**src/rtl/nn_pkg.sv**
```systemverilog
// Shared types and helpers for the nnt layer sequencer: state encoding,
// default widths and the ReLU used on hidden-layer results.
package nn_pkg;

  localparam int NN_ADDR_W = 16;
  localparam int NN_DATA_W = 32;
  localparam int NN_CNT_W  = 8;

  typedef enum logic [2:0] {
    S_IDLE   = 3'd0,
    S_RD_ACT = 3'd1,
    S_RD_W   = 3'd2,
    S_MAC    = 3'd3,
    S_WB     = 3'd4,
    S_DONE   = 3'd5
  } seq_state_e;

  // Sign is taken from the MSB: negative accumulators clip to zero.
  function automatic logic [NN_DATA_W-1:0] relu(input logic [NN_DATA_W-1:0] x);
    return x[NN_DATA_W-1] ? '0 : x;
  endfunction

endpackage

```
**src/rtl/nnt_layer_sequencer_if.sv**
```systemverilog
// Memory and MAC bus between the layer sequencer (master) and the nnt top (slave).
// Handshake: no backpressure. mem_req_o qualifies one access in the cycle it is high
// (write if mem_we_o, else read whose data appears on mem_rdata_i the next cycle);
// mac_valid_o qualifies mac_a_o/mac_b_o for exactly one accumulate at the next edge.
interface nnt_layer_sequencer_if #(
  parameter int ADDR_W = 16,
  parameter int DATA_W = 32
);
  logic              mem_req_o;
  logic              mem_we_o;
  logic [ADDR_W-1:0] mem_addr_o;
  logic [DATA_W-1:0] mem_wdata_o;
  logic [DATA_W-1:0] mem_rdata_i;
  logic              mac_valid_o;
  logic              mac_clr_o;
  logic [DATA_W-1:0] mac_a_o;
  logic [DATA_W-1:0] mac_b_o;
  logic [DATA_W-1:0] mac_acc_i;

  modport master (
    output mem_req_o, mem_we_o, mem_addr_o, mem_wdata_o,
    output mac_valid_o, mac_clr_o, mac_a_o, mac_b_o,
    input  mem_rdata_i, mac_acc_i
  );

  modport slave (
    input  mem_req_o, mem_we_o, mem_addr_o, mem_wdata_o,
    input  mac_valid_o, mac_clr_o, mac_a_o, mac_b_o,
    output mem_rdata_i, mac_acc_i
  );
endinterface

```
**src/rtl/nnt_layer_sequencer_counters.sv**
```systemverilog
// Layer/neuron/input counters and weight pointer for the sequencer, with
// last-element flags derived from the latched layer sizes.
module nnt_seq_counters
  import nn_pkg::*;
#(
  parameter int ADDR_W      = NN_ADDR_W,
  parameter int LAYER_COUNT = 2,
  parameter int CNT_W       = NN_CNT_W,
  parameter int L_W         = $clog2(LAYER_COUNT + 1)
) (
  input  logic                               clk_i,
  input  logic                               reset_ni,
  input  logic                               init_i,
  input  logic [ADDR_W-1:0]                  init_wptr_i,
  input  logic                               mac_step_i,
  input  logic                               wb_step_i,
  input  logic [LAYER_COUNT:0][CNT_W-1:0]    size_i,
  input  logic [LAYER_COUNT-1:0][ADDR_W-1:0] w_base_i,
  output logic [L_W-1:0]                     l_o,
  output logic [CNT_W-1:0]                   n_o,
  output logic [CNT_W-1:0]                   k_o,
  output logic [ADDR_W-1:0]                  w_ptr_o,
  output logic                               k_last_o,
  output logic                               n_last_o,
  output logic                               l_last_o
);
  logic [L_W-1:0]    l_q, l_d;
  logic [CNT_W-1:0]  n_q, n_d, k_q, k_d;
  logic [ADDR_W-1:0] w_ptr_q, w_ptr_d;
  logic [CNT_W-1:0]  size_cur, size_nxt;
  logic [ADDR_W-1:0] wbase_nxt;

  always_comb begin
    size_cur  = '0;
    size_nxt  = '0;
    wbase_nxt = '0;
    for (int i = 0; i <= LAYER_COUNT; i++) begin
      if (int'(l_q) == i)     size_cur = size_i[i];
      if (int'(l_q) + 1 == i) size_nxt = size_i[i];
    end
    for (int i = 0; i < LAYER_COUNT; i++) begin
      if (int'(l_q) + 1 == i) wbase_nxt = w_base_i[i];
    end
  end

  assign k_last_o = (k_q == size_cur - CNT_W'(1));
  assign n_last_o = (n_q == size_nxt - CNT_W'(1));
  assign l_last_o = (int'(l_q) == LAYER_COUNT - 1);

  // The weight pointer runs continuously through a layer's row-major matrix,
  // so it is only reloaded when moving on to the next layer.
  always_comb begin
    l_d     = l_q;
    n_d     = n_q;
    k_d     = k_q;
    w_ptr_d = w_ptr_q;
    if (init_i) begin
      l_d     = '0;
      n_d     = '0;
      k_d     = '0;
      w_ptr_d = init_wptr_i;
    end else if (mac_step_i) begin
      w_ptr_d = w_ptr_q + ADDR_W'(1);
      if (!k_last_o) k_d = k_q + CNT_W'(1);
    end else if (wb_step_i) begin
      k_d = '0;
      if (!n_last_o) begin
        n_d = n_q + CNT_W'(1);
      end else if (!l_last_o) begin
        l_d     = l_q + L_W'(1);
        n_d     = '0;
        w_ptr_d = wbase_nxt;
      end
    end
  end

  always_ff @(posedge clk_i or negedge reset_ni) begin
    if (!reset_ni) begin
      l_q     <= '0;
      n_q     <= '0;
      k_q     <= '0;
      w_ptr_q <= '0;
    end else begin
      l_q     <= l_d;
      n_q     <= n_d;
      k_q     <= k_d;
      w_ptr_q <= w_ptr_d;
    end
  end

  assign l_o     = l_q;
  assign n_o     = n_q;
  assign k_o     = k_q;
  assign w_ptr_o = w_ptr_q;

endmodule

```
**src/rtl/nnt_layer_sequencer.sv**
```systemverilog
// Control FSM running a fully-connected network over one shared memory and one
// external MAC: fetch activation, fetch weight, accumulate, write back each neuron.
module nnt_layer_sequencer
  import nn_pkg::*;
#(
  parameter int ADDR_W      = NN_ADDR_W,
  parameter int DATA_W      = NN_DATA_W,
  parameter int LAYER_COUNT = 2,
  parameter int CNT_W       = NN_CNT_W
) (
  input  logic                               clk_i,
  input  logic                               reset_ni,
  input  logic                               start_i,
  input  logic [LAYER_COUNT:0][CNT_W-1:0]    size_i,
  input  logic [LAYER_COUNT:0][ADDR_W-1:0]   act_base_i,
  input  logic [LAYER_COUNT-1:0][ADDR_W-1:0] w_base_i,
  nnt_layer_sequencer_if.master              bus,
  output logic                               busy_o,
  output logic                               done_o,
  output logic                               err_o,
  output seq_state_e                         dbg_state_o
);
  localparam int L_W = $clog2(LAYER_COUNT + 1);

  seq_state_e                         state_q, state_d;
  logic [LAYER_COUNT:0][CNT_W-1:0]    size_q;
  logic [LAYER_COUNT:0][ADDR_W-1:0]   act_base_q;
  logic [LAYER_COUNT-1:0][ADDR_W-1:0] w_base_q;
  logic [DATA_W-1:0]                  act_reg_q;
  logic                               err_q;
  logic                               cfg_bad, accept;
  logic [L_W-1:0]                     l_cnt;
  logic [CNT_W-1:0]                   n_cnt, k_cnt;
  logic [ADDR_W-1:0]                  w_ptr, act_cur, act_nxt;
  logic                               k_last, n_last, l_last;

  always_comb begin
    cfg_bad = 1'b0;
    for (int i = 0; i <= LAYER_COUNT; i++) begin
      if (size_i[i] == '0) cfg_bad = 1'b1;
    end
  end

  assign accept = (state_q == S_IDLE) && start_i && !cfg_bad;

  // w_base_i[0] is taken straight from the port: it is latched on the same edge.
  nnt_seq_counters #(
    .ADDR_W(ADDR_W), .LAYER_COUNT(LAYER_COUNT), .CNT_W(CNT_W), .L_W(L_W)
  ) u_counters (
    .clk_i       (clk_i),
    .reset_ni    (reset_ni),
    .init_i      (accept),
    .init_wptr_i (w_base_i[0]),
    .mac_step_i  (state_q == S_MAC),
    .wb_step_i   (state_q == S_WB),
    .size_i      (size_q),
    .w_base_i    (w_base_q),
    .l_o         (l_cnt),
    .n_o         (n_cnt),
    .k_o         (k_cnt),
    .w_ptr_o     (w_ptr),
    .k_last_o    (k_last),
    .n_last_o    (n_last),
    .l_last_o    (l_last)
  );

  always_ff @(posedge clk_i or negedge reset_ni) begin
    if (!reset_ni) begin
      size_q     <= '0;
      act_base_q <= '0;
      w_base_q   <= '0;
      act_reg_q  <= '0;
      err_q      <= 1'b0;
    end else begin
      if (state_q == S_IDLE && start_i) err_q <= cfg_bad;
      if (accept) begin
        size_q     <= size_i;
        act_base_q <= act_base_i;
        w_base_q   <= w_base_i;
      end
      if (state_q == S_RD_W) act_reg_q <= bus.mem_rdata_i;
    end
  end

  always_ff @(posedge clk_i or negedge reset_ni) begin
    if (!reset_ni) state_q <= S_IDLE;
    else           state_q <= state_d;
  end

  always_comb begin
    state_d = state_q;
    unique case (state_q)
      S_IDLE:   if (accept) state_d = S_RD_ACT;
      S_RD_ACT: state_d = S_RD_W;
      S_RD_W:   state_d = S_MAC;
      S_MAC:    state_d = k_last ? S_WB : S_RD_ACT;
      S_WB:     state_d = (n_last && l_last) ? S_DONE : S_RD_ACT;
      S_DONE:   state_d = S_IDLE;
      default:  state_d = S_IDLE;
    endcase
  end

  always_comb begin
    act_cur = '0;
    act_nxt = '0;
    for (int i = 0; i <= LAYER_COUNT; i++) begin
      if (int'(l_cnt) == i)     act_cur = act_base_q[i];
      if (int'(l_cnt) + 1 == i) act_nxt = act_base_q[i];
    end
  end

  always_comb begin
    bus.mem_req_o   = 1'b0;
    bus.mem_we_o    = 1'b0;
    bus.mem_addr_o  = '0;
    bus.mem_wdata_o = '0;
    bus.mac_valid_o = 1'b0;
    bus.mac_clr_o   = 1'b0;
    bus.mac_a_o     = '0;
    bus.mac_b_o     = '0;
    done_o          = 1'b0;
    unique case (state_q)
      S_RD_ACT: begin
        bus.mem_req_o  = 1'b1;
        bus.mem_addr_o = act_cur + ADDR_W'(k_cnt);
      end
      S_RD_W: begin
        bus.mem_req_o  = 1'b1;
        bus.mem_addr_o = w_ptr;
      end
      S_MAC: begin
        bus.mac_valid_o = 1'b1;
        bus.mac_clr_o   = (k_cnt == '0);
        bus.mac_a_o     = act_reg_q;
        bus.mac_b_o     = bus.mem_rdata_i;
      end
      S_WB: begin
        bus.mem_req_o   = 1'b1;
        bus.mem_we_o    = 1'b1;
        bus.mem_addr_o  = act_nxt + ADDR_W'(n_cnt);
        bus.mem_wdata_o = l_last ? bus.mac_acc_i : relu(bus.mac_acc_i);
      end
      S_DONE:  done_o = 1'b1;
      default: ;
    endcase
  end

  assign busy_o      = (state_q != S_IDLE);
  assign err_o       = err_q;
  assign dbg_state_o = state_q;

endmodule
```
**src/flat_wrapper.sv**
```systemverilog
// flat-port wrapper written by rule: the top's interface ports become plain ports
module nnt_layer_sequencer_flat import nn_pkg::*;
#(
  parameter int ADDR_W      = NN_ADDR_W,
  parameter int DATA_W      = NN_DATA_W,
  parameter int LAYER_COUNT = 2,
  parameter int CNT_W       = NN_CNT_W
)
  (clk_i, reset_ni, start_i, size_i, act_base_i, w_base_i, busy_o, done_o, err_o, dbg_state_o, bus_mem_req_o, bus_mem_we_o, bus_mem_addr_o, bus_mem_wdata_o, bus_mac_valid_o, bus_mac_clr_o, bus_mac_a_o, bus_mac_b_o, bus_mem_rdata_i, bus_mac_acc_i);
  nnt_layer_sequencer_if #(.ADDR_W(ADDR_W), .DATA_W(DATA_W)) bus_i ();
  input  logic clk_i;
  input  logic reset_ni;
  input  logic start_i;
  input  logic [LAYER_COUNT:0][CNT_W-1:0] size_i;
  input  logic [LAYER_COUNT:0][ADDR_W-1:0] act_base_i;
  input  logic [LAYER_COUNT-1:0][ADDR_W-1:0] w_base_i;
  output logic busy_o;
  output logic done_o;
  output logic err_o;
  output seq_state_e dbg_state_o;
  output wire logic [$bits(bus_i.mem_req_o)-1:0] bus_mem_req_o;
  output wire logic [$bits(bus_i.mem_we_o)-1:0] bus_mem_we_o;
  output wire logic [$bits(bus_i.mem_addr_o)-1:0] bus_mem_addr_o;
  output wire logic [$bits(bus_i.mem_wdata_o)-1:0] bus_mem_wdata_o;
  output wire logic [$bits(bus_i.mac_valid_o)-1:0] bus_mac_valid_o;
  output wire logic [$bits(bus_i.mac_clr_o)-1:0] bus_mac_clr_o;
  output wire logic [$bits(bus_i.mac_a_o)-1:0] bus_mac_a_o;
  output wire logic [$bits(bus_i.mac_b_o)-1:0] bus_mac_b_o;
  input wire logic [$bits(bus_i.mem_rdata_i)-1:0] bus_mem_rdata_i;
  input wire logic [$bits(bus_i.mac_acc_i)-1:0] bus_mac_acc_i;
  assign bus_mem_req_o = bus_i.mem_req_o;
  assign bus_mem_we_o = bus_i.mem_we_o;
  assign bus_mem_addr_o = bus_i.mem_addr_o;
  assign bus_mem_wdata_o = bus_i.mem_wdata_o;
  assign bus_mac_valid_o = bus_i.mac_valid_o;
  assign bus_mac_clr_o = bus_i.mac_clr_o;
  assign bus_mac_a_o = bus_i.mac_a_o;
  assign bus_mac_b_o = bus_i.mac_b_o;
  assign bus_i.mem_rdata_i = bus_mem_rdata_i;
  assign bus_i.mac_acc_i = bus_mac_acc_i;
  nnt_layer_sequencer #(.ADDR_W(ADDR_W), .DATA_W(DATA_W), .LAYER_COUNT(LAYER_COUNT), .CNT_W(CNT_W)) u_core (.clk_i(clk_i), .reset_ni(reset_ni), .start_i(start_i), .size_i(size_i), .act_base_i(act_base_i), .w_base_i(w_base_i), .bus(bus_i), .busy_o(busy_o), .done_o(done_o), .err_o(err_o), .dbg_state_o(dbg_state_o));
endmodule
```
**config.mk**
```make
export PLATFORM = ihp-sg13g2
export DESIGN_NAME = nnt_layer_sequencer_flat
export DESIGN_NICKNAME = d
export VERILOG_FILES = /design/src/rtl/nn_pkg.sv /design/src/rtl/nnt_layer_sequencer_if.sv /design/src/rtl/nnt_layer_sequencer_counters.sv /design/src/rtl/nnt_layer_sequencer.sv /design/src/flat_wrapper.sv
export SDC_FILE = /design/constraint.sdc
export NUM_CORES = 1
export LEC_CHECK = 0
export BUFFER_PORTS_ARGS = -buffer_cell sg13g2_buf_4
export CAP_MARGIN = 20
export CORE_MARGIN = 30
export CORE_UTILIZATION = 35
export CTS_CLUSTER_DIAMETER = 80
export DETAILED_ROUTE_END_ITERATION = 12
export PLACE_DENSITY_LB_ADDON = 0.12
export SETUP_SLACK_MARGIN = 0.05
export SYNTH_ARGS = -nofsm -noshare
export SYNTH_HDL_FRONTEND = slang
export SYNTH_SLANG_ARGS = --single-unit
export TNS_END_PERCENT = 5
```
**constraint.sdc**
```tcl
create_clock -name clk_i -period 3.94 [get_ports clk_i]
set_input_delay 0.591 -clock clk_i [delete_from_list [all_inputs] [get_ports clk_i]]
set_output_delay 0.591 -clock clk_i [all_outputs]
set_load 0.02 [all_outputs]
```
**ihp-sg13g2_excerpts/config.mk**
```make
# From ihp-sg13g2/config.mk (excerpt)
# A value set with ?= is a default, which the design's own settings replace.
export DONT_USE_CELLS += \
sg13g2_lgcp_1 \
sg13g2_sighold \
sg13g2_slgcp_1 \
sg13g2_dfrbp_2
export CORE_MARGIN ?= 17.5
export PLACE_DENSITY ?= 0.65
export MIN_ROUTING_LAYER    ?= Metal2
export MAX_ROUTING_LAYER    ?= Metal5
```
**ihp-sg13g2_excerpts/tech.lef**
```lef
# From ihp-sg13g2/lef/sg13g2_tech.lef (excerpt)
LAYER Metal2
  TYPE ROUTING ;
  DIRECTION VERTICAL ;
  PITCH 0.48 ;
  WIDTH 0.20 ;
END Metal2
LAYER Metal3
  TYPE ROUTING ;
  DIRECTION HORIZONTAL ;
  PITCH 0.42 ;
  WIDTH 0.20 ;
END Metal3
LAYER Metal4
  TYPE ROUTING ;
  DIRECTION VERTICAL ;
  PITCH 0.48 ;
  WIDTH 0.20 ;
END Metal4
LAYER Metal5
  TYPE ROUTING ;
  DIRECTION HORIZONTAL ;
  PITCH 0.42 ;
  WIDTH 0.20 ;
END Metal5
# From ihp-sg13g2/lef/sg13g2_stdcell.lef (excerpt)
SITE CoreSite
  CLASS CORE ;
  SIZE 0.48 BY 3.78 ;
END CoreSite
```
**ihp-sg13g2_excerpts/setRC.tcl**
```tcl
# From ihp-sg13g2/setRC.tcl (excerpt)
# Resistance in kohm and capacitance in pF, per um of wire. Final timing uses extracted values instead.
set_layer_rc -layer Metal2 -resistance 2.53519E-03 -capacitance 1.69121E-04
set_layer_rc -layer Metal3 -resistance 1.54329E-03 -capacitance 1.82832E-04
set_layer_rc -layer Metal4 -resistance 6.31424E-04 -capacitance 1.66454E-04
set_layer_rc -layer Metal5 -resistance 6.84051E-04 -capacitance 8.57431E-05
set_wire_rc -signal -resistance 2.07259E-03 -capacitance 1.73072E-04
set_wire_rc -clock -resistance 2.48603E-03 -capacitance 1.44812E-04
```
**ihp-sg13g2_excerpts/cells.lib**
```liberty
/* Parts of the Liberty data used for synthesis and timing (excerpt, values as in the source). It
   holds, for a selection of cell families, the type with the most total area after synthesis of the
   first run. Some cells of the worst setup path after layout of the first run are included. Some of
   that path's arcs have their delay table, with only the index points near the path's slews and
   loads. Where several tables fit an arc's edges, the slowest sets its delay; tables that set no
   delay on this path are left out. Other cells, attributes and tables are omitted. */
/* ihp-sg13g2/lib/sg13g2_stdcell_typ_1p20V_25C.lib */
library (sg13g2_stdcell_typ_1p20V_25C) {
  delay_model : table_lookup;
  capacitive_load_unit (1,pf);
  leakage_power_unit : "1pW";
  time_unit : "1ns";
  voltage_unit : "1V";
  nom_temperature : 25;
  nom_voltage : 1.2;
  operating_conditions (sg13g2_stdcell_typ_1p20V_25C) {
    process : 1;
    temperature : 25;
    voltage : 1.2;
  }
  lu_table_template (TIMING_DELAY_7x7ds1) {
    variable_1 : input_net_transition;
    variable_2 : total_output_net_capacitance;
  }
  cell (sg13g2_a221oi_1) {
    area : 14.5152;
    pin (Y) {
      direction : "output";
      function : "!((A1*A2)+(B1*B2)+C1)";
      timing () {
        related_pin : "A2";
        timing_sense : negative_unate;
        timing_type : combinational;
        when : "(A1 * !B1 * !B2 * !C1)";
        cell_fall (TIMING_DELAY_7x7ds1) {
          index_1 ("0.174, 0.3294, 0.6408");
          index_2 ("0.001, 0.0234, 0.039");
          values ( \
            "0.112074, 0.226075, 0.293782", \
            "0.147756, 0.282244, 0.356759", \
            "0.198737, 0.371859, 0.460826" \
          );
        }
      }
    }
    pin (A1) {
      direction : "input";
      capacitance : 0.00296655;
    }
    pin (A2) {
      direction : "input";
      capacitance : 0.00300247;
    }
    pin (B1) {
      direction : "input";
      capacitance : 0.00292453;
    }
    pin (B2) {
      direction : "input";
      capacitance : 0.00302059;
    }
    pin (C1) {
      direction : "input";
      capacitance : 0.0028559;
    }
  }
  cell (sg13g2_and2_1) {
    area : 9.072;
    cell_leakage_power : 137.61;
    pin (X) {
      direction : "output";
      function : "(A*B)";
    }
    pin (A) {
      direction : "input";
      capacitance : 0.00254256;
    }
    pin (B) {
      direction : "input";
      capacitance : 0.00253612;
    }
  }
  cell (sg13g2_dfrbpq_1) {
    area : 48.9888;
    cell_leakage_power : 510.516;
    pin (Q) {
      direction : "output";
      function : "IQ";
    }
    pin (CLK) {
      direction : "input";
      capacitance : 0.00276968;
    }
    pin (D) {
      direction : "input";
      capacitance : 0.00141962;
    }
    pin (RESET_B) {
      direction : "input";
      capacitance : 0.00508666;
    }
    ff (IQ,IQN) {
      clear : "RESET_B'";
      clocked_on : "CLK";
      next_state : "D";
    }
  }
  cell (sg13g2_mux2_1) {
    area : 18.144;
    cell_leakage_power : 246.339;
    pin (X) {
      direction : "output";
      function : "(!S*A0)+(S*A1)";
    }
    pin (A0) {
      direction : "input";
      capacitance : 0.00278055;
    }
    pin (A1) {
      direction : "input";
      capacitance : 0.00288461;
    }
    pin (S) {
      direction : "input";
      capacitance : 0.00505031;
    }
  }
  cell (sg13g2_mux2_2) {
    area : 19.9584;
    pin (X) {
      direction : "output";
      function : "(!S*A0)+(S*A1)";
      timing () {
        related_pin : "S";
        timing_sense : negative_unate;
        timing_type : combinational;
        when : "(A0 * !A1)";
        cell_fall (TIMING_DELAY_7x7ds1) {
          index_1 ("0.0966, 0.174, 0.3294, 0.6408");
          index_2 ("0.001, 0.0468");
          values ( \
            "0.193317, 0.272163", \
            "0.214624, 0.293276", \
            "0.245266, 0.323874", \
            "0.28999, 0.36845" \
          );
        }
      }
    }
    pin (A0) {
      direction : "input";
      capacitance : 0.00277208;
    }
    pin (A1) {
      direction : "input";
      capacitance : 0.00287527;
    }
    pin (S) {
      direction : "input";
      capacitance : 0.00504218;
    }
  }
  cell (sg13g2_nand4_1) {
    area : 10.8864;
    pin (Y) {
      direction : "output";
      function : "!(A*B*C*D)";
      timing () {
        related_pin : "D";
        timing_sense : negative_unate;
        timing_type : combinational;
        cell_fall (TIMING_DELAY_7x7ds1) {
          index_1 ("0.0186, 0.0966");
          index_2 ("0.001, 0.0234");
          values ( \
            "0.0829563, 0.26089", \
            "0.108794, 0.289985" \
          );
        }
      }
    }
    pin (A) {
      direction : "input";
      capacitance : 0.00287103;
    }
    pin (B) {
      direction : "input";
      capacitance : 0.00301034;
    }
    pin (C) {
      direction : "input";
      capacitance : 0.00302907;
    }
    pin (D) {
      direction : "input";
      capacitance : 0.00299934;
    }
  }
  cell (sg13g2_o21ai_1) {
    area : 9.072;
    pin (Y) {
      direction : "output";
      function : "!((A1+A2)*B1)";
      timing () {
        related_pin : "A2";
        timing_sense : negative_unate;
        timing_type : combinational;
        cell_rise (TIMING_DELAY_7x7ds1) {
          index_1 ("0.0186, 0.0966");
          index_2 ("0.001, 0.0234, 0.039");
          values ( \
            "0.0584838, 0.216364, 0.323736", \
            "0.0878974, 0.251992, 0.359716" \
          );
        }
      }
    }
    pin (A1) {
      direction : "input";
      capacitance : 0.00337155;
    }
    pin (A2) {
      direction : "input";
      capacitance : 0.0033406;
    }
    pin (B1) {
      direction : "input";
      capacitance : 0.00320963;
    }
  }
  cell (sg13g2_xnor2_1) {
    area : 14.5152;
    cell_leakage_power : 194.767;
    pin (Y) {
      direction : "output";
      function : "!(A^B)";
    }
    pin (A) {
      direction : "input";
      capacitance : 0.00562179;
    }
    pin (B) {
      direction : "input";
      capacitance : 0.00508831;
    }
  }
}
```
==> Yosys cells after proc, flatten, opt, wreduce, memory -nomap -nowiden <==
Cells that the tools add are included.
{ "totals": {"input_bits": 171, "elab_cells": 113, "regBits": 174, "out_inout_bits": 122} }
{ "op_classes": {"mux": 51, "eq_ne": 17, "reduce_logical": 21, "addsub": 9} }
{ "op_table": {"columns": ["cell", "count"], "rows": [
  ["$mux W16", 13],
  ["$mux W32", 4],
  ["$mux W8", 15],
  ["$pmux W16 S3", 1],
  ["$add A16 B8 Y16", 2],
  ["$eq A32 B2 Y1 const B", 1],
  ["$eq A32 B3 Y1 const B", 1],
  ["$logic_not A32 Y1", 1],
  ["$logic_not A8 Y1", 4],
  ["$mux W31", 1],
  ["$add A16 B1 Y16 const B", 1],
  ["$add A8 B1 Y8 const B", 2],
  ["$eq A8 B8 Y1", 2],
  ["$sub A8 B1 Y8 const B", 2],
  ["$pmux W3 S5", 1],
  ["$mux W2", 5],
  ["$mux W3", 3],
  ["$ne A3 B2 Y1 const B", 3],
  ["$reduce_bool A3 Y1", 3],
  ["$mux W1", 8],
  ["$eq A3 B2 Y1 const B", 2],
  ["$eq A3 B3 Y1 const B", 2],
  ["$ne A2 B1 Y1 const B", 3],
  ["$reduce_and A3 Y1", 2],
  ["other kinds (12)", 16]
]} }

==> Logic depth before layout (Yosys ltp) <==
Gate-level depths: netlist of the first run.
{ "depth": {"depth_word": 11, "mapped_depth": 15, "ltp_nobuf": 10} }

==> Hierarchy <==
From an unflattened synthesis of the first run, not the netlist that was laid out.
{ "unflattened": {"cells_unflattened": 1176, "hier_area_um2": 20073.1} }
{ "modules_own_cells": {"columns": ["mod", "area_per_inst_um2", "instances", "seq_area_each_um2", "cells_each"], "rows": [
  ["nnt_layer_sequencer", 14501.7, 1, 6858.4, 788],
  ["nnt_seq_counters", 5571.4, 1, 1665.6, 388]
]} }

==> Worst setup path before layout of the first run <==
Ideal clock, no wire load.
{ "synth_timing": {"kind": "reg2out", "from": "register u_core.u_counters.l_q[1], in the netlist u_core.u_counters.l_o[1]", "to": "output bus_mem_addr_o[11]", "path_buffers": 4, "t_arrival_ps": 1830, "slack_ps": 1519, "required_time_ps": 3349, "stages_incl_launch_ff": 15, "path_cell_list": "dfrbpq_1 buf_16 buf_16 mux2_2 a221oi_1 buf_1 nor2_1 o21ai_1 nand4_1 a21o_1 o21ai_1 buf_2 a221oi_1 xor2_1 o21ai_1"} }
{ "synth_via": {"elab_chain_len": 7, "word_cells_on_any_way": 16, "cone_classes": "add/sub: 3; eq/ne: 4; mux: 7; reduce/logical: 2"} }
{ "synth_rtl": {"columns": ["item", "line_no", "source"], "rows": [
  ["from (decl)", "nnt_layer_sequencer_counters.sv:27", "logic [L_W-1:0] l_q, l_d;"],
  ["from (signal assigned)", "nnt_layer_sequencer_counters.sv:84", "l_q <= l_d;"],
  ["$add A2 B1 Y3", "nnt_layer_sequencer.sv:108", "if (int'(l_cnt) + 1 == i) act_nxt = act_base_q[i];"],
  ["$logic_not A32 Y1", "nnt_layer_sequencer.sv:108", null],
  ["$mux W16 (3 in series)", "nnt_layer_sequencer.sv:108", null],
  ["$add A16 B8 Y16", "nnt_layer_sequencer.sv:140", "bus.mem_addr_o = act_nxt + ADDR_W'(n_cnt);"],
  ["$pmux W16 S3 *", "nnt_layer_sequencer.sv:122", "unique case (state_q)"],
  ["to (decl)", "flat_wrapper.sv:23", "output wire logic [$bits(bus_i.mem_addr_o)-1:0] bus_mem_addr_o;"]
]} }
Mark *: on every way between the ends. The rest lies on a longest branch, timed or not.

==> Final worst setup path of the first run <==
Same ends and word-level chain as after synthesis.

==> Cells and area after synthesis of the first run, for the excerpt's cell types <==
{ "synth_cells_by_type": {"columns": ["cell", "count", "area_um2"], "rows": [
  ["dfrbpq_1", 158, 7740.2],
  ["mux2_1", 175, 3175.2],
  ["and2_1", 125, 1134.0],
  ["xnor2_1", 46, 667.7],
  ["o21ai_1", 62, 562.5],
  ["a221oi_1", 17, 246.8],
  ["nand4_1", 16, 174.2],
  ["mux2_2", 8, 159.7],
  ["types not in the excerpt (29)", 509, 4922.5],
  ["all cells", 1116, 18782.7]
]} }

==> Slew, load and delay along the final worst setup path of the first run <==
With extracted wires. A load is pins plus wire; the timer also models wire resistance, so a delay can differ from the table's value at that load.
{ "layout_launch": {"kind": "reg2out", "launch_clock_arrival_ns": 0.3695} }
{ "layout_arcs": {"columns": ["cell", "arc", "edge_in_out", "input_wire_delay_ns", "input_transition_ns", "fanout", "load_cap_pF", "cell_delay_ns", "out_arrival_ns"], "rows": [
  ["dfrbpq_1", "CLK->Q", "rise->rise", 0.0000, 0.0268, 8, 0.0467, 0.2901, 0.6596],
  ["buf_1", "A->X", "rise->rise", 0.0003, 0.1939, 8, 0.0459, 0.2372, 0.8971],
  ["mux2_2", "S->X", "rise->fall", 0.0002, 0.1921, 1, 0.0034, 0.2223, 1.1197],
  ["a22oi_1", "B1->Y", "fall->rise", 0.0000, 0.0381, 5, 0.0246, 0.2048, 1.3245],
  ["a21oi_1", "A2->Y", "rise->fall", 0.0004, 0.2343, 3, 0.0118, 0.1630, 1.4879],
  ["nand4_1", "D->Y", "fall->rise", 0.0002, 0.1103, 2, 0.0078, 0.0953, 1.5834],
  ["nand4_1", "D->Y", "rise->fall", 0.0001, 0.0711, 2, 0.0101, 0.1735, 1.7570],
  ["a21o_1", "A2->X", "fall->fall", 0.0001, 0.1526, 1, 0.0044, 0.1576, 1.9146],
  ["o21ai_1", "A2->Y", "fall->rise", 0.0000, 0.0324, 6, 0.0334, 0.2910, 2.2056],
  ["a221oi_1", "A2->Y", "rise->fall", 0.0012, 0.3511, 1, 0.0065, 0.1852, 2.3921],
  ["xor2_1", "B->X", "fall->fall", 0.0001, 0.1395, 1, 0.0043, 0.1334, 2.5255],
  ["o21ai_1", "A2->Y", "fall->rise", 0.0000, 0.0684, 1, 0.0045, 0.1023, 2.6279],
  ["buf_4", "A->X", "rise->rise", 0.0000, 0.0909, 1, 0.0249, 0.1291, 2.7570]
]} }
{ "layout_capture": {"t_arrival_ns": 2.7575, "required_time_ns": 3.3490, "slack_ns": 0.5915} }

==> results of run 1 <==
[cell type report]
cell class	instances	area, sq um	area share
Timing Repair Buffer	401	5030	0.207
Clock inverter	2	10.9	0.000449
Multi-Input combinational cell	831	9810	0.404
Sequential cell	158	7740	0.319
Inverter	30	169	0.00695
Clock buffer	49	1500	0.0620
[report_power, final]
part,total [mW],switching (mW),internal (mW)
Clock,1.77,0.559,1.20
Sequential,2.16,0.00437,2.16
Combinational,0.136,0.0460,0.0895
[sequential cells by signal (all words and copies together), names as in the netlist]
name                       cells
u_core.act_reg_q              32
u_core.size_q                 24
u_core.err_o                   1
u_core.u_counters.k_o          8
u_core.dbg_state_o             3
u_core.u_counters.n_o          8
u_core.u_counters.l_o          2
u_core.act_base_q             48
u_core.u_counters.w_ptr_o     16
u_core.w_base_q               16
[cells in the mapped netlist, types with 2 or more instances]
library cell / n
buf_2: 7
nor4_1: 16
o21ai_1: 62
nand4_1: 16
nor2b_1: 13
nand2b_1: 18
a221oi_1: 17
a21o_1: 12
mux2_2: 8
mux2_1: 175
a22oi_1: 46
nand3_1: 37
and4_1: 5
buf_16: 2
or3_1: 3
buf_8: 15
buf_1: 69
a21oi_1: 48
xnor2_1: 46
nor2b_2: 3
and3_1: 17
inv_2: 3
dfrbpq_1: 158
nand2_1: 61
a21oi_2: 6
or2_1: 6
xor2_1: 14
inv_1: 27
nor3_1: 24
nand3b_1: 5
and2_1: 125
buf_4: 4
nor2_1: 43
nand2_2: 2
[final timing paths]
kind / slack (ns) / end / depth (start not counted)
hold reg to reg: 0.29 / u_core.err_o$_DFFE_PN0P_ / 2
min in group asynchronous: 0.44 / u_core.size_q[5]$_DFFE_PN0P_ / 1
setup / recovery: 0.59 / bus_mem_addr_o[11] / 12
hold / removal: 0.29 / u_core.err_o$_DFFE_PN0P_ / 2
setup reg to reg: 1.09 / u_core.u_counters.w_ptr_o[8]$_DFFE_PN0P_ / 13
max in group asynchronous: 2.52 / u_core.w_base_q[19]$_DFFE_PN0P_ / 5
[cell usage in the layout, fill, tap and decap left out, drive strengths merged, types with 18 or more instances in the layout]
cell	Yosys	final
buf	97	450
nor3	25	25
a22oi	46	46
nand2	63	63
mux2	183	183
nand3	37	37
nor2	44	44
inv	30	32
a21oi	54	54
dfrbpq	158	158
xnor2	46	46
nand2b	18	18
and2	125	125
o21ai	62	62
[metal layers]
layer,vias to the layer above,track usage,wire length (microns)
Metal4,0,0.00166,1150
Metal5,-,0,0
Metal2,4274,0.169,24200
Metal3,153,0.148,27300
Metal1,4756,-,-
[through the flow]
| step | instance area (sq um) | hold slack [ns] | utilization | setup slack, ns |
|---|---|---|---|---|
| 6_report | 24300 | 0.289 | 0.455 | 0.591 |
| 5_1_grt | 24300 | 0.305 | 0.455 | 0.331 |
| 4_1_cts | 24300 | 0.287 | 0.455 | 0.573 |
| 3_5_place_dp | 22700 | 0.280 | 0.426 | 0.990 |
| 3_3_place_gp | 22700 | 0.280 | 0.426 | 1.01 |
| 2_1_floorplan | 18800 | 0.298 | - | 1.52 |
[cell families (layout without fill, tap and decap cells)]
group / Yosys count / in the layout / synth area share
AND/OR/NAND/NOR: 397 / 397 / 0.193
AO/OA/AOI/OAI: 191 / 191 / 0.106
multiplexers: 183 / 183 / 0.178
flip-flops: 158 / 158 / 0.412
buffers and inverters: 127 / 482 / 0.0658
XOR/XNOR: 60 / 60 / 0.0464
[worst max-delay path, stage by stage (launching register included)]
cell      delay (ns)
dfrbpq_1        0.29
buf_1           0.24
mux2_2          0.22
a22oi_1         0.20
a21oi_1         0.16
nand4_1         0.10
nand4_1         0.17
a21o_1          0.16
o21ai_1         0.29
a221oi_1        0.19
xor2_1          0.13
o21ai_1         0.10
buf_4           0.13
==> flow_metrics.env, run 1 <==
export IMPL_wirelength_microns=52700
export IMPL_initial_utilization=0.352
export IMPL_postSynthAreaPerCell_sq_um=16.8
export IMPL_ant_nets=0
export IMPL_clk_latency_ns=0.37
export IMPL_grt_pass1_vias=9694
export IMPL_drive_gt1_frac=0.248
export IMPL_die_area_sq_um=85100
export IMPL_synth_seq_cells=158
export IMPL_tapCellCount=0
export IMPL_drv_slew=0
export IMPL_grt_overflow_total=0
export IMPL_irDropWorstVdd_mv=8.11
export IMPL_finalCritPeriodShare=0.850
export IMPL_period_minus_slack_ns=3.35
export IMPL_power_mw=4.07
export IMPL_antenna_found_initial=0
export IMPL_clock_sinks=158
export IMPL_worstSetupPathType="register to output pin"
export IMPL_path_max_fanout=8
export IMPL_area_growth_pct=29.2
export IMPL_crit_path_end_kind="output pin"
export IMPL_stdcell_count=1471
export IMPL_core_sq_um=53300
export IMPL_filler_cell_count=3176
export IMPL_skew_ns=0.00935
export IMPL_drc_errors=0
export IMPL_yosysSeqAreaShare=0.412
export IMPL_min_from="u_core.err_o$_DFFE_PN0P_"
export IMPL_wire_per_inst_microns=35.8
export IMPL_die_w_microns=292
export IMPL_max_cap_violations=0
export IMPL_rsz0062_at_grt="false"
export IMPL_finalSetupViolCount=0
export IMPL_htree_levels=5
export IMPL_netlist_area_sq_um=18800
export IMPL_p_leak_nw=2000
export IMPL_cp_required_ns=3.35
export IMPL_slew_headroom=0.843
export IMPL_cts_tree="built"
export IMPL_grt_total_usage=0.0794
export IMPL_hold_viol_final=0
export IMPL_gp_congestion=0.633
export IMPL_status="finished, violations left"
export IMPL_numCtsBuffers=49
export IMPL_synth_top_cell_by_area="dfrbpq_1"
export IMPL_die_h_microns=292
export IMPL_synth_area_top_cells="dfrbpq_1 (41%), mux2_1 (17%), and2_1 (6.0%)"
export IMPL_drtIter0Drc=368
export IMPL_vias_per_cell=6.24
export IMPL_cts_hold_buffers_added=0
export IMPL_rr_startpoint="u_core.u_counters.l_o[0]$_DFFE_PN0P_"
export IMPL_yosysTopAreaCellShare=0.412
export IMPL_crit_start="u_core.u_counters.l_o[1]$_DFFE_PN0P_"
export IMPL_dpl_hpwl_microns=44200
export IMPL_ioPinCount=293
export IMPL_port_buffers=292
export IMPL_place_inst=1420
export IMPL_ys_types=37
export IMPL_min_path_type="register to register"
export IMPL_post_cts_resized=0
export IMPL_syn_nets=1287
export IMPL_netlist_instances=1116
export IMPL_row_count=61
export IMPL_first_pass_iters=4
export IMPL_cts_root_buf="buf_8"
export IMPL_cts_max_path_buffers=3
export IMPL_worstPathArrival_ns=2.76
export IMPL_grt_max_degree=17
export IMPL_finalSetupTns_ns=0
export IMPL_critPathLaunchType="register"
export IMPL_max_freq_mhz=299
export IMPL_pwr_density_cell_nw_per_um2=168
export IMPL_cts_setup_buffers=0
export IMPL_worstMarginPinSlew_ns=0.394
export IMPL_ys_flop_type="dfrbpq_1"
export IMPL_violations="fanout limit"
export IMPL_num_vias=9183
export IMPL_grt_first_pass_wirelength_microns=75500
export IMPL_yosysWarnings=1
export IMPL_path_clk_slew_ns=0.03
export IMPL_insertedDiodeCount=0
export IMPL_fin_nets=1642
export IMPL_fanout_violations=1
Note: power is estimated with default switching activity, not from simulation.
==> run 2, diff against run 1 <==
==> constraint.sdc (replaced) <==
create_clock -name clk_i -period 2.97 [get_ports clk_i]
set_input_delay 0.4455 -clock clk_i [delete_from_list [all_inputs] [get_ports clk_i]]
set_output_delay 0.4455 -clock clk_i [all_outputs]
set_load 0.02 [all_outputs]
==> run 2 against run 1 <==
Hold slack worse by 0.050 ns. Global-route usage is essentially flat. Highest routed layer is now Metal5. Critical path depth grew 1. Critical endpoint is now bus_mem_addr_o[10]. Wire length grew 0.20%. The flow still finishes with violations (fanout limit).
==> flow_metrics.env, run 2 (synthesized netlist as in run 1, its figures left out) <==
export IMPL_drv_slew=0
export IMPL_tapCellCount=0
export IMPL_dp_slack_ns=0.123
export IMPL_pwr_density_cell_nw_per_um2=219
export IMPL_drive_gt1_frac=0.264
export IMPL_drc_errors=0
export IMPL_place_inst=1427
export IMPL_path_max_fanout=8
export IMPL_cts_tree="built"
export IMPL_finalSetupTns_ns=0
export IMPL_area_growth_pct=31.3
export IMPL_initial_utilization=0.352
export IMPL_hold_viol_final=0
export IMPL_crit_path_end_kind="output pin"
export IMPL_max_freq_mhz=362
export IMPL_period_minus_slack_ns=2.77
export IMPL_htree_levels=5
export IMPL_grt_max_degree=17
export IMPL_cts_hold_buffers_added=0
export IMPL_skew_ns=0.00798
export IMPL_max_cap_violations=0
export IMPL_finalSetupViolCount=0
export IMPL_num_vias=9370
export IMPL_reg_largest_list="u_core.act_base_q: 48 flops, u_core.act_reg_q: 32 flops, u_core.size_q: 24 flops"
export IMPL_largest_reg_flops=48
export IMPL_fanout_violations=1
export IMPL_final_cell_mix="buf_4 (295), mux2_1 (173), dfrbpq_1 (156), and2_1 (125), buf_1 (118)"
export IMPL_violations="fanout limit"
export IMPL_wire_per_inst_microns=35.2
export IMPL_filler_cell_count=3129
export IMPL_rsz0062_at_grt="true"
export IMPL_status="finished, violations left"
export IMPL_finalCritPeriodShare=0.931
export IMPL_clock_sinks=158
export IMPL_wirelength_microns=52800
export IMPL_drtIter0Drc=570
export IMPL_port_buffers=292
export IMPL_path_clk_slew_ns=0.03
export IMPL_critPathLaunchType="register"
export IMPL_first_pass_iters=5
export IMPL_grt_pass1_vias=9818
export IMPL_row_count=61
export IMPL_stdcell_count=1501
export IMPL_p_leak_nw=1980
export IMPL_final_common_cell="buf_4"
export IMPL_post_dp_cell_area_sq_um=22800
export IMPL_irDropWorstVdd_mv=5.73
export IMPL_insertedDiodeCount=0
export IMPL_fin_nets=1672
export IMPL_ant_nets=0
export IMPL_clk_latency_ns=0.37
export IMPL_die_w_microns=292
export IMPL_antenna_found_initial=0
export IMPL_min_path_type="primary input to register"
export IMPL_cp_required_ns=2.52
export IMPL_numCtsBuffers=49
export IMPL_worstMarginPinSlew_ns=0.541
export IMPL_die_area_sq_um=85100
export IMPL_die_h_microns=292
export IMPL_ioPinCount=293
export IMPL_worstSetupPathType="register to output pin"
export IMPL_regMostFlops="u_core.act_base_q"
export IMPL_slew_headroom=0.784
export IMPL_finalWorstSetupSlack_ns=0.204
export IMPL_dpl_hpwl_microns=44200
export IMPL_power_mw=5.40
export IMPL_cts_max_path_buffers=3
export IMPL_grt_first_pass_wirelength_microns=75600
export IMPL_reg2reg_slack_ns=0.31
export IMPL_worstPathArrival_ns=2.32
export IMPL_grt_total_usage=0.0793
export IMPL_holdWs_ns=0.240
export IMPL_cts_root_buf="buf_8"
export IMPL_core_sq_um=53300
export IMPL_fin_util=0.462
export IMPL_vias_per_cell=6.24
export IMPL_stdcell_area_sq_um=24700
export IMPL_grt_overflow_total=0
export IMPL_gp_congestion=0.633
run 2: final timing paths:
kind                                                 startpoint                                  endpoint  cells past startpoint
min reg2reg                            u_core.err_o$_DFFE_PN0P_                  u_core.err_o$_DFFE_PN0P_                      2
max                        u_core.u_counters.l_o[0]$_DFFE_PN0P_                        bus_mem_addr_o[10]                     13
min                                                  size_i[12]             u_core.size_q[12]$_DFFE_PN0P_                      3
min in group asynchronous                              reset_ni             u_core.size_q[14]$_DFFE_PN0P_                      2
max in group asynchronous                              reset_ni           u_core.w_base_q[22]$_DFFE_PN0P_                      4
max reg2reg                u_core.u_counters.l_o[0]$_DFFE_PN0P_  u_core.u_counters.w_ptr_o[6]$_DFFE_PN0P_                     14
run 2: area by class of cell:
cell class | instances | area (sq um) | area share
inverters | 30 | 169 | 0.00684
clock inverters | 2 | 10.9 | 0.000441
multi-input cells | 831 | 9840 | 0.399
clock buffers | 49 | 1500 | 0.0610
repair buffers | 431 | 5390 | 0.219
flip-flops and latches | 158 | 7740 | 0.314
run 2: layer usage:
| layer | vias up | wire length [microns] | part of all wire | GRT usage |
|---|---|---|---|---|
| Metal5 | - | 23 | 0.00044 | 0 |
| Metal4 | 6 | 1270 | 0.024 | 0.000854 |
| Metal3 | 199 | 27500 | 0.52 | 0.149 |
| Metal2 | 4354 | 24000 | 0.45 | 0.168 |
| Metal1 | 4811 | - | - | - |
run 2: power breakdown:
| part | switching, mW | total (mW) | internal, mW |
|---|---|---|---|
| clock | 0.745 | 2.35 | 1.60 |
| sequential | 0.00607 | 2.87 | 2.86 |
| combinational | 0.0618 | 0.181 | 0.119 |
run 2: critical path: stages, from the launching register on:
cell and delay [ns]:
dfrbpq_2 0.21, buf_8 0.10, mux2_2 0.17, a21oi_2 0.07, or4_1 0.26, a221oi_1 0.15
buf_2 0.12, nand2_1 0.07, a21o_1 0.14, a221oi_1 0.19, xor2_1 0.16, a22oi_1 0.08
o21ai_1 0.08, buf_4 0.15
run 2: repair_timing:
action	in CTS	in global routing
pin swaps	9	16
setup endpoints to repair	8	10
setup buffers	9	14
resized for setup	3	27
==> run 3, diff against run 2 <==
--- a/config.mk
+++ b/config.mk
@@ -8,11 +8,12 @@
 export BUFFER_PORTS_ARGS = -buffer_cell sg13g2_buf_4
 export CAP_MARGIN = 20
 export CORE_MARGIN = 30
-export CORE_UTILIZATION = 35
+export CORE_UTILIZATION = 50
 export CTS_CLUSTER_DIAMETER = 80
 export DETAILED_ROUTE_END_ITERATION = 12
 export PLACE_DENSITY_LB_ADDON = 0.12
 export SETUP_SLACK_MARGIN = 0.05
+export SLEW_MARGIN = 5
 export SYNTH_ARGS = -nofsm -noshare
 export SYNTH_HDL_FRONTEND = slang
 export SYNTH_SLANG_ARGS = --single-unit
==> run 3 against run 2 <==
The run still ends with fanout limit unresolved. Critical path depth up 2. Power decreased by 0.40%. Cell count rose by 0.53%. Maximum frequency shrank 2.4%. Clock skew about the same. Combinational power is essentially flat. Critical endpoint is now bus_mem_addr_o[9].
==> flow_metrics.env, run 3 (synthesized netlist as in run 1, its figures left out) <==
export IMPL_cts_root_buf="buf_8"
export IMPL_power_frac_seq=0.534
export IMPL_tapCellCount=0
export IMPL_path_clk_slew_ns=0.03
export IMPL_grt_first_pass_wirelength_microns=72600
export IMPL_path_max_fanout=8
export IMPL_finalSetupTns_ns=0
export IMPL_violations="fanout limit"
export IMPL_p_leak_nw=998
export IMPL_wl_metal3_microns=25700
export IMPL_pwr_density_cell_nw_per_um2=218
export IMPL_die_w_microns=254
export IMPL_crit_chain="buf_8 > buf_16 > mux2_2 > a22oi_1 > or4_1 > a221oi_1 > buf_2 > nand2_2 > a21o_1 > buf_1 > a21oi_1 > xnor2_1 > a22oi_1 > o21ai_1 > buf_4"
export IMPL_finalCritPeriodShare=0.954
export IMPL_cts_tree="built"
export IMPL_numCtsBuffers=49
export IMPL_rsz0062_at_grt="true"
export IMPL_finalSetupViolCount=0
export IMPL_reg2reg_slack_ns=0.35
export IMPL_reg_largest_list="u_core.act_base_q: 48 flops, u_core.act_reg_q: 32 flops, u_core.size_q: 24 flops"
export IMPL_skew_ns=0.00809
export IMPL_clk_latency_ns=0.38
export IMPL_ioPinCount=293
export IMPL_wirelength_microns=49800
export IMPL_first_pass_iters=4
export IMPL_insertedDiodeCount=0
export IMPL_switching_share=0.147
export IMPL_wire_per_inst_microns=33.0
export IMPL_p_switching_mw=0.793
export IMPL_num_vias=9412
export IMPL_max_freq_mhz=353
export IMPL_place_inst=1426
export IMPL_crit_path_end_kind="output pin"
export IMPL_share_comb_of_total_power=0.033
export IMPL_initial_utilization=0.504
export IMPL_cp_required_ns=2.52
export IMPL_gp_congestion=0.640
export IMPL_period_minus_slack_ns=2.83
export IMPL_holdWs_ns=0.246
export IMPL_cpPeakStageDelay_ns=0.24
export IMPL_critPathLaunchType="register"
export IMPL_wl_metal2_microns=22200
export IMPL_die_area_sq_um=64400
export IMPL_worstMarginPinSlew_ns=0.396
export IMPL_grt_overflow_total=0
export IMPL_row_count=51
export IMPL_grt_max_degree=17
export IMPL_status="finished, violations left"
export IMPL_drc_errors=0
export IMPL_regMostFlops="u_core.act_base_q"
export IMPL_fanout_violations=1
export IMPL_grt_total_usage=0.0989
export IMPL_core_sq_um=37300
export IMPL_worstPathArrival_ns=2.39
export IMPL_cts_max_path_buffers=3
export IMPL_largest_reg_flops=48
export IMPL_die_h_microns=254
export IMPL_critPathTopFamily="compound AO/OA/AOI/OAI gates"
export IMPL_area_growth_pct=31.6
export IMPL_vias_per_cell=6.24
export IMPL_irDropWorstVdd_mv=8.06
export IMPL_antenna_found_initial=0
export IMPL_hold_viol_final=0
export IMPL_drtIter0Drc=605
export IMPL_slowest_stage="or4_1"
export IMPL_fin_nets=1680
export IMPL_min_path_type="primary input to register"
export IMPL_final_cell_mix="buf_4 (294), mux2_1 (173), dfrbpq_1 (156), buf_1 (133), and2_1 (125)"
export IMPL_intPower_mw=4.58
export IMPL_port_buffers=292
export IMPL_cts_hold_buffers_added=0
export IMPL_p_clk_frac=0.433
export IMPL_ant_nets=0
export IMPL_drv_slew=0
export IMPL_stdcell_count=1509
export IMPL_worstSetupPathType="register to output pin"
export IMPL_wl_metal4_microns=1880
export IMPL_filler_cell_count=1791
export IMPL_grt_pass1_vias=9638
export IMPL_htree_levels=5
export IMPL_drive_gt1_frac=0.260
export IMPL_final_common_cell="buf_4"
export IMPL_slew_headroom=0.842
export IMPL_max_cap_violations=0
export IMPL_cp_common_cell="a22oi_1"
export IMPL_critPathBufInv=5
export IMPL_clock_sinks=158
export IMPL_dpl_hpwl_microns=41300
run 3: routing by layer:
metal,vias up,global-route usage,share of wire
Metal1,4836,-,-
Metal2,4305,0.213,0.45
Metal3,269,0.183,0.52
Metal4,2,0.00246,0.038
Metal5,-,0,0.000080
run 3: worst paths after layout:
kind / from / endpoint / depth (start not counted)
max: u_core.u_counters.l_o[0]$_DFFE_PN0P_ / bus_mem_addr_o[9] / 15
min: size_i[12] / u_core.size_q[12]$_DFFE_PN0P_ / 3
max reg2reg: u_core.u_counters.l_o[0]$_DFFE_PN0P_ / u_core.u_counters.w_ptr_o[15]$_DFFE_PN0P_ / 14
min reg2reg: u_core.err_o$_DFFE_PN0P_ / u_core.err_o$_DFFE_PN0P_ / 2
max in group asynchronous: reset_ni / u_core.u_counters.w_ptr_o[9]$_DFFE_PN0P_ / 4
min in group asynchronous: reset_ni / u_core.size_q[5]$_DFFE_PN0P_ / 1
run 3: final cells by class:
class	instances	area, sq um	area share
Sequential cell	158	7740	0.313
Clock buffer	49	1500	0.0609
Inverter	30	172	0.00697
Multi-Input combinational cell	831	9860	0.399
Clock inverter	2	10.9	0.000440
Timing Repair Buffer	439	5420	0.219
run 3: power by group through the flow:
stage / clock network, mW / registers [mW] / logic (mW)
final: 2.33 / 2.87 / 0.179
after global routing: 2.45 / 2.87 / 0.192
after CTS: 2.34 / 2.87 / 0.181
after detailed placement: 0 / 2.89 / 0.180
after global placement: 0 / 2.89 / 0.178
after floorplan: 0 / 2.89 / 0.0117
run 3: repair_timing:
action | in CTS | in global routing
setup buffers | 10 | 22
pin swaps | 5 | 22
endpoints found under the setup margin | 9 | 10
gates resized for setup | 7 | 25
run 3: metrics by stage:
stage	util	total power, mW	instance area (sq um)	worst slack (ns)
2_1_floorplan	-	2.91	18800	0.694
3_3_place_gp	0.611	3.07	22800	0.354
3_5_place_dp	0.611	3.07	22800	0.265
4_1_cts	0.655	5.39	24400	0.0789
5_1_grt	0.663	5.51	24700	-0.0225
6_report	0.663	5.38	24700	0.135
run 3: worst min-delay path, cell delays in order:
cell and delay (ns):
buf_4 0.06, nand2_1 0.04, o21ai_1 0.04
